## config.mk

```make
export PLATFORM = ihp-sg13g2
export DESIGN_NAME = max_search_ctrl
export DESIGN_NICKNAME = d
export VERILOG_FILES = /design/src/rtl/max_search_ctrl.sv
export SDC_FILE = /design/constraint.sdc
export NUM_CORES = 1
export LEC_CHECK = 0
export ABC_AREA = 0
export BUFFER_PORTS_ARGS = -buffer_cell sg13g2_buf_2
export CAP_MARGIN = 10
export CORE_AREA = 18 18 81 84
export DETAILED_ROUTE_END_ITERATION = 16
export DIE_AREA = 0 0 99 102
export HOLD_SLACK_MARGIN = 0.03
export SLEW_MARGIN = 20
export SYNTH_ARGS = -nofsm -noshare
export SYNTH_HDL_FRONTEND = slang
export SYNTH_SLANG_ARGS = --single-unit
```

## constraint.sdc

```tcl
create_clock -name clk -period 2.8 [get_ports clk]
set_clock_uncertainty 0.15 [all_clocks]
set_input_delay 0.28 -clock clk [delete_from_list [all_inputs] [get_ports clk]]
set_output_delay 0.28 -clock clk [all_outputs]
set_load 0.05 [all_outputs]
```

## src/rtl/max_search_ctrl.sv

```systemverilog
`default_nettype none
// ============================================================================
//  Module   : max_search_ctrl
//  Brief    : Streams COUNT unsigned elements over valid/ready and finds the
//             maximum, the index of its first occurrence and the number of
//             strict improvements, using one time-shared "A > B" comparator.
//  Revision : 1.0 - initial release
// ============================================================================
module max_search_ctrl #(
    parameter  int WIDTH = 3,
    parameter  int COUNT = 8,
    localparam int IW    = $clog2(COUNT)
) (
    input  logic             clk,
    input  logic             rst,
    input  logic             start,
    input  logic             in_valid,
    input  logic [WIDTH-1:0] in_data,
    output logic             in_ready,
    output logic             busy,
    output logic             done,
    output logic [WIDTH-1:0] max_out,
    output logic [IW-1:0]    max_idx,
    output logic [IW-1:0]    gt_count
);

    localparam logic [1:0] c_IDLE = 2'd0;
    localparam logic [1:0] c_LOAD = 2'd1;
    localparam logic [1:0] c_CMP  = 2'd2;
    localparam logic [1:0] c_DONE = 2'd3;

    // Index of the final element; its transfer closes the run.
    localparam logic [IW-1:0] c_LAST = IW'(COUNT - 1);

    logic [1:0]       state_q, state_d;
    logic [IW-1:0]    cnt_q,   cnt_d;
    logic [WIDTH-1:0] max_q,   max_d;
    logic [IW-1:0]    idx_q,   idx_d;
    logic [IW-1:0]    gtc_q,   gtc_d;

    logic w_xfer;
    logic w_gt;

    // Moore handshake/status outputs decoded purely from state, so there is
    // no combinational path from in_valid back to in_ready.
    assign in_ready = (state_q == c_LOAD) || (state_q == c_CMP);
    assign busy     = in_ready;
    assign done     = (state_q == c_DONE);
    assign w_xfer   = in_valid && in_ready;

    // The single shared magnitude comparator: strict, unsigned, so ties keep
    // the earliest index.
    assign w_gt     = (in_data > max_q);

    assign max_out  = max_q;
    assign max_idx  = idx_q;
    assign gt_count = gtc_q;

    // Next-state and datapath update logic; everything holds unless a
    // transfer or a state step happens.
    always_comb begin
        state_d = state_q;
        cnt_d   = cnt_q;
        max_d   = max_q;
        idx_d   = idx_q;
        gtc_d   = gtc_q;
        case (state_q)
            c_IDLE: begin
                if (start) begin
                    state_d = c_LOAD;
                    cnt_d   = '0;
                end
            end
            c_LOAD: begin
                if (w_xfer) begin
                    max_d   = in_data;
                    idx_d   = '0;
                    gtc_d   = '0;
                    cnt_d   = IW'(1);
                    state_d = c_CMP;
                end
            end
            c_CMP: begin
                if (w_xfer) begin
                    if (w_gt) begin
                        max_d = in_data;
                        idx_d = cnt_q;
                        gtc_d = gtc_q + IW'(1);
                    end
                    cnt_d = cnt_q + IW'(1);
                    if (cnt_q == c_LAST) begin
                        state_d = c_DONE;
                    end
                end
            end
            c_DONE: begin
                state_d = c_IDLE;
            end
            default: begin
                state_d = c_IDLE;
            end
        endcase
    end

    // State registers; reset overrides everything and discards a partial run.
    always_ff @(posedge clk) begin
        if (rst) begin
            state_q <= c_IDLE;
            cnt_q   <= '0;
            max_q   <= '0;
            idx_q   <= '0;
            gtc_q   <= '0;
        end else begin
            state_q <= state_d;
            cnt_q   <= cnt_d;
            max_q   <= max_d;
            idx_q   <= idx_d;
            gtc_q   <= gtc_d;
        end
    end

endmodule
`default_nettype wire
```

==> results of run 1 <==
-- per-stage QoR --
| stage | instances | setup WS (ns) | hold slack [ns] | total power [W] |
|---|---|---|---|---|
| 2_1_floorplan | 110 | 1.47 | 0.148 | 0.000332 |
| 3_3_place_gp | 127 | 1.31 | 0.147 | 0.000344 |
| 3_5_place_dp | 127 | 1.22 | 0.147 | 0.000344 |
| 4_1_cts | 130 | 1.19 | 0.136 | 0.000402 |
| 5_1_grt | 130 | 1.06 | 0.128 | 0.000417 |
| 6_report | 130 | 1.21 | 0.143 | 0.000397 |
-- worst paths after layout --
path	from	endpoint	slack, ns
setup / recovery	state_q[0]	gt_count[1]	1.21
hold / removal	rst	max_out[2]	0.14
setup reg to reg	state_q[0]	gt_count[1]	1.21
hold reg to reg	max_out[0]	max_out[0]	0.16
-- layer usage --
layer / vias to the layer above / global-route usage / routed length [µm]
Metal1: 398 / - / -
Metal2: 300 / 0.102 / 1440
Metal3: 4 / 0.0598 / 1090
Metal4: 0 / 0 / 26
Metal5: - / 0 / 0
-- layout by cell type, fill, tap and decap left out, types with 2 or more instances in the layout --
cell / Yosys / final
sg13g2_a21oi_1: 14 / 14
sg13g2_nand3b_1: 3 / 3
sg13g2_tiehi: 1 / 14
sg13g2_and2_1: 5 / 5
sg13g2_mux2_1: 2 / 2
sg13g2_nand2_1: 13 / 13
sg13g2_nor2b_1: 3 / 3
sg13g2_dfrbpq_1: 14 / 14
sg13g2_nor4_1: 2 / 2
sg13g2_nor2_1: 4 / 4
sg13g2_inv_1: 2 / 2
sg13g2_nand3_1: 2 / 2
sg13g2_o21ai_1: 6 / 6
sg13g2_buf_2: 0 / 21
sg13g2_nand4_1: 2 / 2
sg13g2_nand2b_1: 10 / 10
sg13g2_buf_1: 2 / 3
-- power breakdown --
part	switching, W	internal [W]
sequential	0.00000457	0.000276
combinational	0.0000357	0.0000220
clock	0.0000374	0.0000216
total	0.0000777	0.000320
-- flip-flops by register name (all words and copies together) (netlist names) --
register and count:
max_out 3, cnt_q 3, state_q 2, max_idx 3, gt_count 3
-- cell families (layout without fill, tap and decap cells) --
| group | Yosys count | count (layout) | share of synthesized area |
|---|---|---|---|
| AO/OA/AOI/OAI | 23 | 23 | 0.148 |
| buffers and inverters | 6 | 26 | 0.0424 |
| flip-flops | 14 | 14 | 0.458 |
| multiplexers | 3 | 3 | 0.0376 |
| other | 1 | 14 | 0.00485 |
| AND/OR/NAND/NOR | 50 | 50 | 0.309 |
-- cell type report --
class                   count  area [µm²]
flip-flops and latches     14         686
fillers                   273        2260
clock buffers               3        27.2
inverters                   2        10.9
tie cells                  14         102
multi-input cells          76         740
repair buffers             21         185
==> metrics, run 1 <==
number of failing hold endpoints at the final stage 0; Yosys warnings 1; # port buffers 18; Post-route DRC 0; cell area after placement around 1700 µm²; Highest Clock Rate roughly 630 MHz; Critical Path End Type register; CP Data Required Time roughly 2.7 ns; cells on worst reg2reg path 7; worst skew pair latency 0.17 ns; Global Route Usage Sum 0.0394; CP Class reg2reg; placed wire-length estimate just over 2000 µm; flip-flop and latch count after synthesis 14; number of global-route vias before repair 763; slowest cell on the critical path sg13g2_a221oi_1; pins over their slew limit 0; clock transition at the register clock pins on the worst setup and hold paths after CTS 0.08 ns; top area cells in the synthesized netlist sg13g2_dfrbpq_1 (46%), sg13g2_a21oi_1 (8.5%), sg13g2_nand2_1 (6.3%); effective utilization at floorplan 0.373; Buf+Inv Stages, Crit Path 2; Core Footprint roughly 4000 µm²; RSZ-0062 raised after global routing no; most frequent cell on the critical path sg13g2_buf_1; horizontal die dimension 99 µm; wire length per cell roughly 20 µm; initial antenna violation count 0; sequential share of the synthesized area 0.458; most used standard cells in the synthesized netlist sg13g2_a21oi_1 (14), sg13g2_dfrbpq_1 (14), sg13g2_nand2_1 (13); cell-by-cell trace of the critical path buf_1 > nand2b_2 > nor3_1 > a221oi_1 > buf_1 > nor2_2 > nor3_2; via/cell ratio 5.40; root buffer selected by CTS sg13g2_buf_2; Synth Cell Area around 1500 µm²; power per standard cell area about 230 nW/µm²; VDD IR max ~0.0014 V; Die Outline Area just over 10000 µm²; Tightest Hold Check Type in2reg; aggregate global routing overflow 0; tightest slew margin relative to the limit 0.857; final-layout setup total negative slack 0 ns; pin count of the biggest net entering global routing 9; post-detailed-route count of antenna-violating nets 0; leak pwr about 140 nW; family with the most delay on the worst path simple AND/OR/NAND/NOR gates; worst-path fanout max 8; Synth Instances between 90 and 100; IO Count 19; max incr delay on CP 0.32 ns; Post-Synthesis Mean Instance Area ~15 µm²; Post-synth top flop sg13g2_dfrbpq_1; Sinks on Clock Net 14; clock tree buffer depth 2; fraction of final layout cells sized beyond drive strength 1 0.208; Resized Gates After CTS 0; first-pass GRT wire length about 4300 µm; max-fanout violation count 0; max-cap violations 0; number of hold buffers added after CTS 0; H-Tree Level Count 1; Util after Layout 0.437; number of tap instances 0; worst path arrival time between 1 and 1.5 ns; total number of placement rows 17; Worst setup SP type register; antenna diode count 0; outcome finished clean; via count approximately 700; Synth cell types 28; violation count after the first detailed-routing iteration 72; Final Wtd Congestion 0.462; worst slew pin tran approximately 0.36 ns; largest area contributor in the synthesized netlist sg13g2_dfrbpq_1; post-route cell area approximately 1800 µm²; Synth top area share 0.458; layout overhead on the synthesized area 17.0%; worst hold path cell count 2; number of buffers added by the clock tree synthesis step 3; Crit path depth 7; buffers inserted during post-CTS setup optimization 0; Min Clock Period, post-route 1.59 ns; number of nets in the final layout roughly 140; Setup-failing EPs final 0; Die Y-Extent approximately 100 µm; total wire length after detailed routing approximately 2600 µm; detailed-router iteration count before antenna repair 2; CTS tree done; final period utilization 0.566
Power figures use the tool's default switching activity.
==> run 2, diff against run 1 <==
clock period = 1.4 ns   (was 2.8 ns; I/O delays follow)
==> run 2 against run 1 <==
  * Cell area up 7.7%
  * Wire length up 9.3%
  * Die area unchanged
  * Register-to-register slack worse by 1.1 ns
  * Critical path depth up 1
  * Non-clock buffer count up 10
  * Sequential share of layout area down 2.8 points
  * Utilization up 3.3 points
  * Combinational power up 130%
  * Global-route usage up 0.17 points
  * Power up 110%
  * Sequential power up 100%
  * Largest power group unchanged
==> metrics, run 2 (synthesis gave the netlist of run 1 again) <==
Global Route Usage Sum 0.0411; clock tree buffer depth 2; number of global-route vias before repair approximately 760; Final Wtd Congestion 0.461; CP Class in2reg; # port buffers 18; initial antenna violation count 0; clock transition at the register clock pins on the worst setup and hold paths after CTS about 0.080 ns; via/cell ratio 5.47; horizontal die dimension 99 µm; total number of placement rows 17; number of failing hold endpoints at the final stage 0; wire length per cell 20.0 µm; effective utilization at floorplan 0.373; Critical Path End Type register; worst slew pin tran slightly below 0.2 ns; commonest cells after routing, fill and taps aside sg13g2_buf_2 (22), sg13g2_a21oi_1 (14), sg13g2_dfrbpq_1 (14), sg13g2_tiehi (14), sg13g2_nand2_1 (13); placed wire-length estimate between 2000 and 2500 µm; Worst setup SP type input port; worst path arrival time ~1.3 ns; fraction of final layout cells sized beyond drive strength 1 0.214; final period utilization 0.956; Die Y-Extent ~100 µm; worst-path fanout max 6; H-Tree Level Count 1; CTS tree done; violation count after the first detailed-routing iteration 42; Post-route DRC 0; Core Footprint 4010 µm²; pin count of the biggest net entering global routing 8; final critical-path setup slack roughly 0.06 ns; outcome finished clean; max-cap violations 0; via count around 770; post-detailed-route count of antenna-violating nets 0; worst skew pair latency around 0.18 ns; Die Outline Area a little over 10000 µm²; IO Count 19; power per standard cell area roughly 430 nW/µm²; pins over their slew limit 0; Sinks on Clock Net 14; number of tap instances 0; layout overhead on the synthesized area 25.9%; root buffer selected by CTS sg13g2_buf_2; total wire length after detailed routing roughly 2800 µm; tightest slew margin relative to the limit 0.922; Min Clock Period, post-route roughly 1.3 ns; max-fanout violation count 0; leak pwr 139 nW; antenna diode count 0; most common cell after layout, fill and taps aside sg13g2_buf_2; Setup-failing EPs final 0; Tightest Hold Check Type in2reg; aggregate global routing overflow 0; number of nets in the final layout 149; VDD IR max 0.00281 V; Setup WS pre-CTS 0.0956 ns; Highest Clock Rate roughly 750 MHz; CP Data Required Time 1.31 ns; first-pass GRT wire length around 4600 µm; number of buffers added by the clock tree synthesis step 3; Util after Layout 0.470; detailed-router iteration count before antenna repair 4
## run 2: changes by cell type in the layout (fill, tap and decap cells not counted), sizes merged
cell | previous run | this run
dlygate4sd3 | 0 | 5
buf | 24 | 29
## run 2: critical path, cell delays in order
cell,delay (ns)
sg13g2_dlygate4sd3_1,0.35
sg13g2_buf_2,0.09
sg13g2_nand2b_1,0.11
sg13g2_nor4_2,0.14
sg13g2_a221oi_1,0.07
sg13g2_buf_1,0.13
sg13g2_nand3b_1,0.14
sg13g2_a21oi_2,0.08
## run 2: path summary, 6_finish.rpt
check	start	end	slack (ns)	depth (start not counted)
max	in_data[2]	max_idx[1]	0.06	8
min	in_valid	state_q[0]	0.05	3
max reg2reg	state_q[0]	cnt_q[2]	0.10	6
min reg2reg	max_idx[2]	max_idx[2]	0.17	2
## run 2: repair_timing
item | 4_1_cts | 5_1_grt
endpoints found under the hold margin | 5 | 0
setup buffers | 0 | 2
endpoints found under the setup margin | 0 | 8
gates resized for setup | 0 | 3
hold buffers | 5 | 0
## run 2: layout make-up
class / instances / area [µm²]
Timing Repair Buffer: 31 / 305
Sequential cell: 14 / 686
Inverter: 2 / 10.9
Multi-Input combinational cell: 76 / 755
Tie cell: 14 / 102
Fill cell: 253 / 2120
Clock buffer: 3 / 27.2
## run 2: power by group
| group | switching (W) | internal, W |
|---|---|---|
| combinational | 0.0000764 | 0.0000559 |
| sequential | 0.00000950 | 0.000551 |
| clock | 0.0000815 | 0.0000434 |
## run 2: stage by stage
| stage | area, µm² | hold WS [ns] | TNS (ns) | total power, W | instances |
|---|---|---|---|---|---|
| final | 1890 | 0.0469 | 0 | 0.000818 | 140 |
| after global routing | 1890 | 0.0436 | -0.00510 | 0.000851 | 140 |
| after CTS | 1850 | 0.0376 | 0 | 0.000819 | 138 |
| after detailed placement | 1750 | 0.127 | 0 | 0.000691 | 130 |
| after global placement | 1750 | 0.124 | 0 | 0.000690 | 130 |
| after floorplan | 1590 | 0.0427 | 0 | 0.000664 | 110 |
## run 2: metal layers
layer | vias up | track usage | routed length, µm
Metal5 | - | 0 | 0
Metal4 | 0 | 0.000470 | 52
Metal3 | 17 | 0.0650 | 1270
Metal2 | 333 | 0.102 | 1480
Metal1 | 416 | - | -
==> run 3, diff against run 2 <==
CTS_BUF_LIST = sg13g2_buf_8   (was default)
==> run 3 against run 2 <==
  * Register-to-register slack better by 0.04 ns
  * Count of clock-buffer cells in the layout is the same
  * Cell area shrank 2.0%
  * Power is 15% higher
  * Clock power rose by 100%
  * Sequential share of layout area up 0.75 points
  * Combinational power decreased by 8%
  * Via count fell by 3.0%
  * First-iteration DRC count up 24%
==> metrics, run 3 (synthesis gave the netlist of run 1 again) <==
capture instance of the worst register-to-register path cnt_q[1]; clock tree buffer depth 2; number of global-route vias before repair approximately 730; cells on worst reg2reg path 6; layout overhead on the synthesized area 23.4%; Setup-failing EPs final 0; max-cap violations 0; first-pass GRT wire length about 4500 µm; Sinks on Clock Net 14; violation count after the first detailed-routing iteration 52; Core Footprint ~4000 µm²; total wire length after detailed routing 2700 µm; CTS tree done; Min Clock Period, post-route between 1 and 1.5 ns; leak pwr 142 nW; worst skew pair latency roughly 0.13 ns; pins over their slew limit 0; VDD IR max about 0.0042 V; slack of the worst reg-to-reg path between 0.1 and 0.15 ns; Setup WS pre-CTS 0.0956 ns; antenna diode count 0; via count around 740; aggregate global routing overflow 0; Critical Path End Type register; worst slew pin tran roughly 0.18 ns; most frequent cell on the critical path sg13g2_buf_1; root buffer selected by CTS sg13g2_buf_8; # port buffers 18; max incr delay on CP between 0.2 and 0.25 ns; fraction of final layout cells sized beyond drive strength 1 0.199; IO Count 19; number of tap instances 0; CP Class reg2reg; initial antenna violation count 0; max-fanout violation count 0; Final Wtd Congestion roughly 0.46; detailed-router iteration count before antenna repair 4; reg-to-reg critical path startpoint state_q[0]; Tightest Hold Check Type in2reg; Die Y-Extent 102 µm; Global Route Usage Sum 0.0410; most common cell after layout, fill and taps aside sg13g2_buf_2; post-detailed-route count of antenna-violating nets 0; final period utilization 0.899; Hold Slack about 0.053 ns; horizontal die dimension about 100 µm; family with the most delay on the worst path compound AO/OA/AOI/OAI gates; pin count of the biggest net entering global routing 8; worst path arrival time between 1 and 1.5 ns; startpoint of the most critical hold path in_data[0]; number of buffers added by the clock tree synthesis step 3; Worst setup SP type register; final-layout setup total negative slack 0 ns; slowest cell on the critical path sg13g2_dfrbpq_1; effective utilization at floorplan 0.373; Highest Clock Rate 795 MHz; CP Data Required Time between 1 and 1.5 ns; tightest slew margin relative to the limit 0.928; Post-route DRC 0; destination of the worst hold path max_out[0]; number of nets in the final layout approximately 150; clock transition at the register clock pins on the worst setup and hold paths after CTS approximately 0.030 ns; outcome finished clean; cell-by-cell trace of the critical path buf_1 > nor2b_2 > a22oi_1 > buf_1 > o21ai_1 > nor2b_1; total number of placement rows 17; placed wire-length estimate 2130 µm; worst-path fanout max 7; commonest cells after routing, fill and taps aside sg13g2_buf_2 (18), sg13g2_a21oi_1 (14), sg13g2_dfrbpq_1 (14), sg13g2_tiehi (14), sg13g2_nand2_1 (13); number of failing hold endpoints at the final stage 0; power per standard cell area between 500 and 600 nW/µm²; power consumption 0.000942 W; via/cell ratio 5.46; Die Outline Area a little over 10000 µm²; wire length per cell approximately 20 µm; RSZ-0062 raised after global routing no; worst hold path cell count 3; final critical-path setup slack about 0.14 ns; H-Tree Level Count 1; Buf+Inv Stages, Crit Path 2
[run 3: final cells by class]
class / instances / area, µm²
Tie cell: 14 / 102
Fill cell: 253 / 2160
Clock buffer: 3 / 70.8
Timing Repair Buffer: 27 / 238
Multi-Input combinational cell: 76 / 740
Sequential cell: 14 / 686
Inverter: 2 / 10.9
[run 3: how the worst max path moves through the flow]
stage / slack (ns) / cells past startpoint / to / from
after detailed placement: 0.1 / 6 / cnt_q[2] / state_q[0]
after global routing: 0.03 / 6 / cnt_q[1] / state_q[0]
after CTS: 0.08 / 6 / cnt_q[2] / state_q[0]
after floorplan: 0.07 / 6 / max_idx[1] / max_out[2]
final: 0.14 / 6 / cnt_q[1] / state_q[0]
after global placement: 0.18 / 6 / cnt_q[2] / state_q[0]
[run 3: what timing repair did]
item,4_1_cts,5_1_grt
hold endpoints to repair,1,0
hold buffers,1,0
setup endpoints to repair,0,1
resized for setup,0,0
setup buffers,0,2
[run 3: per-stage QoR]
stage,utilization,instances,instance area [µm²]
floorplan,-,110,1590
global placement,0.435,130,1750
detailed placement,0.435,130,1750
CTS,0.457,134,1830
global route,0.461,136,1850
finish,0.461,136,1850
[run 3: metal layers]
metal / global-route usage / vias to the layer above / wire [µm]
Metal5: 0 / - / 0
Metal4: 0 / 0 / 60
Metal3: 0.0654 / 12 / 1220
Metal2: 0.102 / 321 / 1420
Metal1: - / 410 / -
[run 3: where the power goes]
part / total (W) / internal (W) / switching, W
clock: 0.000252 / 0.000158 / 0.0000937
combinational: 0.000122 / 0.0000488 / 0.0000730
sequential: 0.000568 / 0.000559 / 0.00000916
total: 0.000942 / 0.000766 / 0.000176
[run 3: tightest hold or removal path: cells and delay by family]
family	cells	cell delay (ns)
compound gates	1	0.06
buf+inv	1	0.06
simple gates	1	0.04
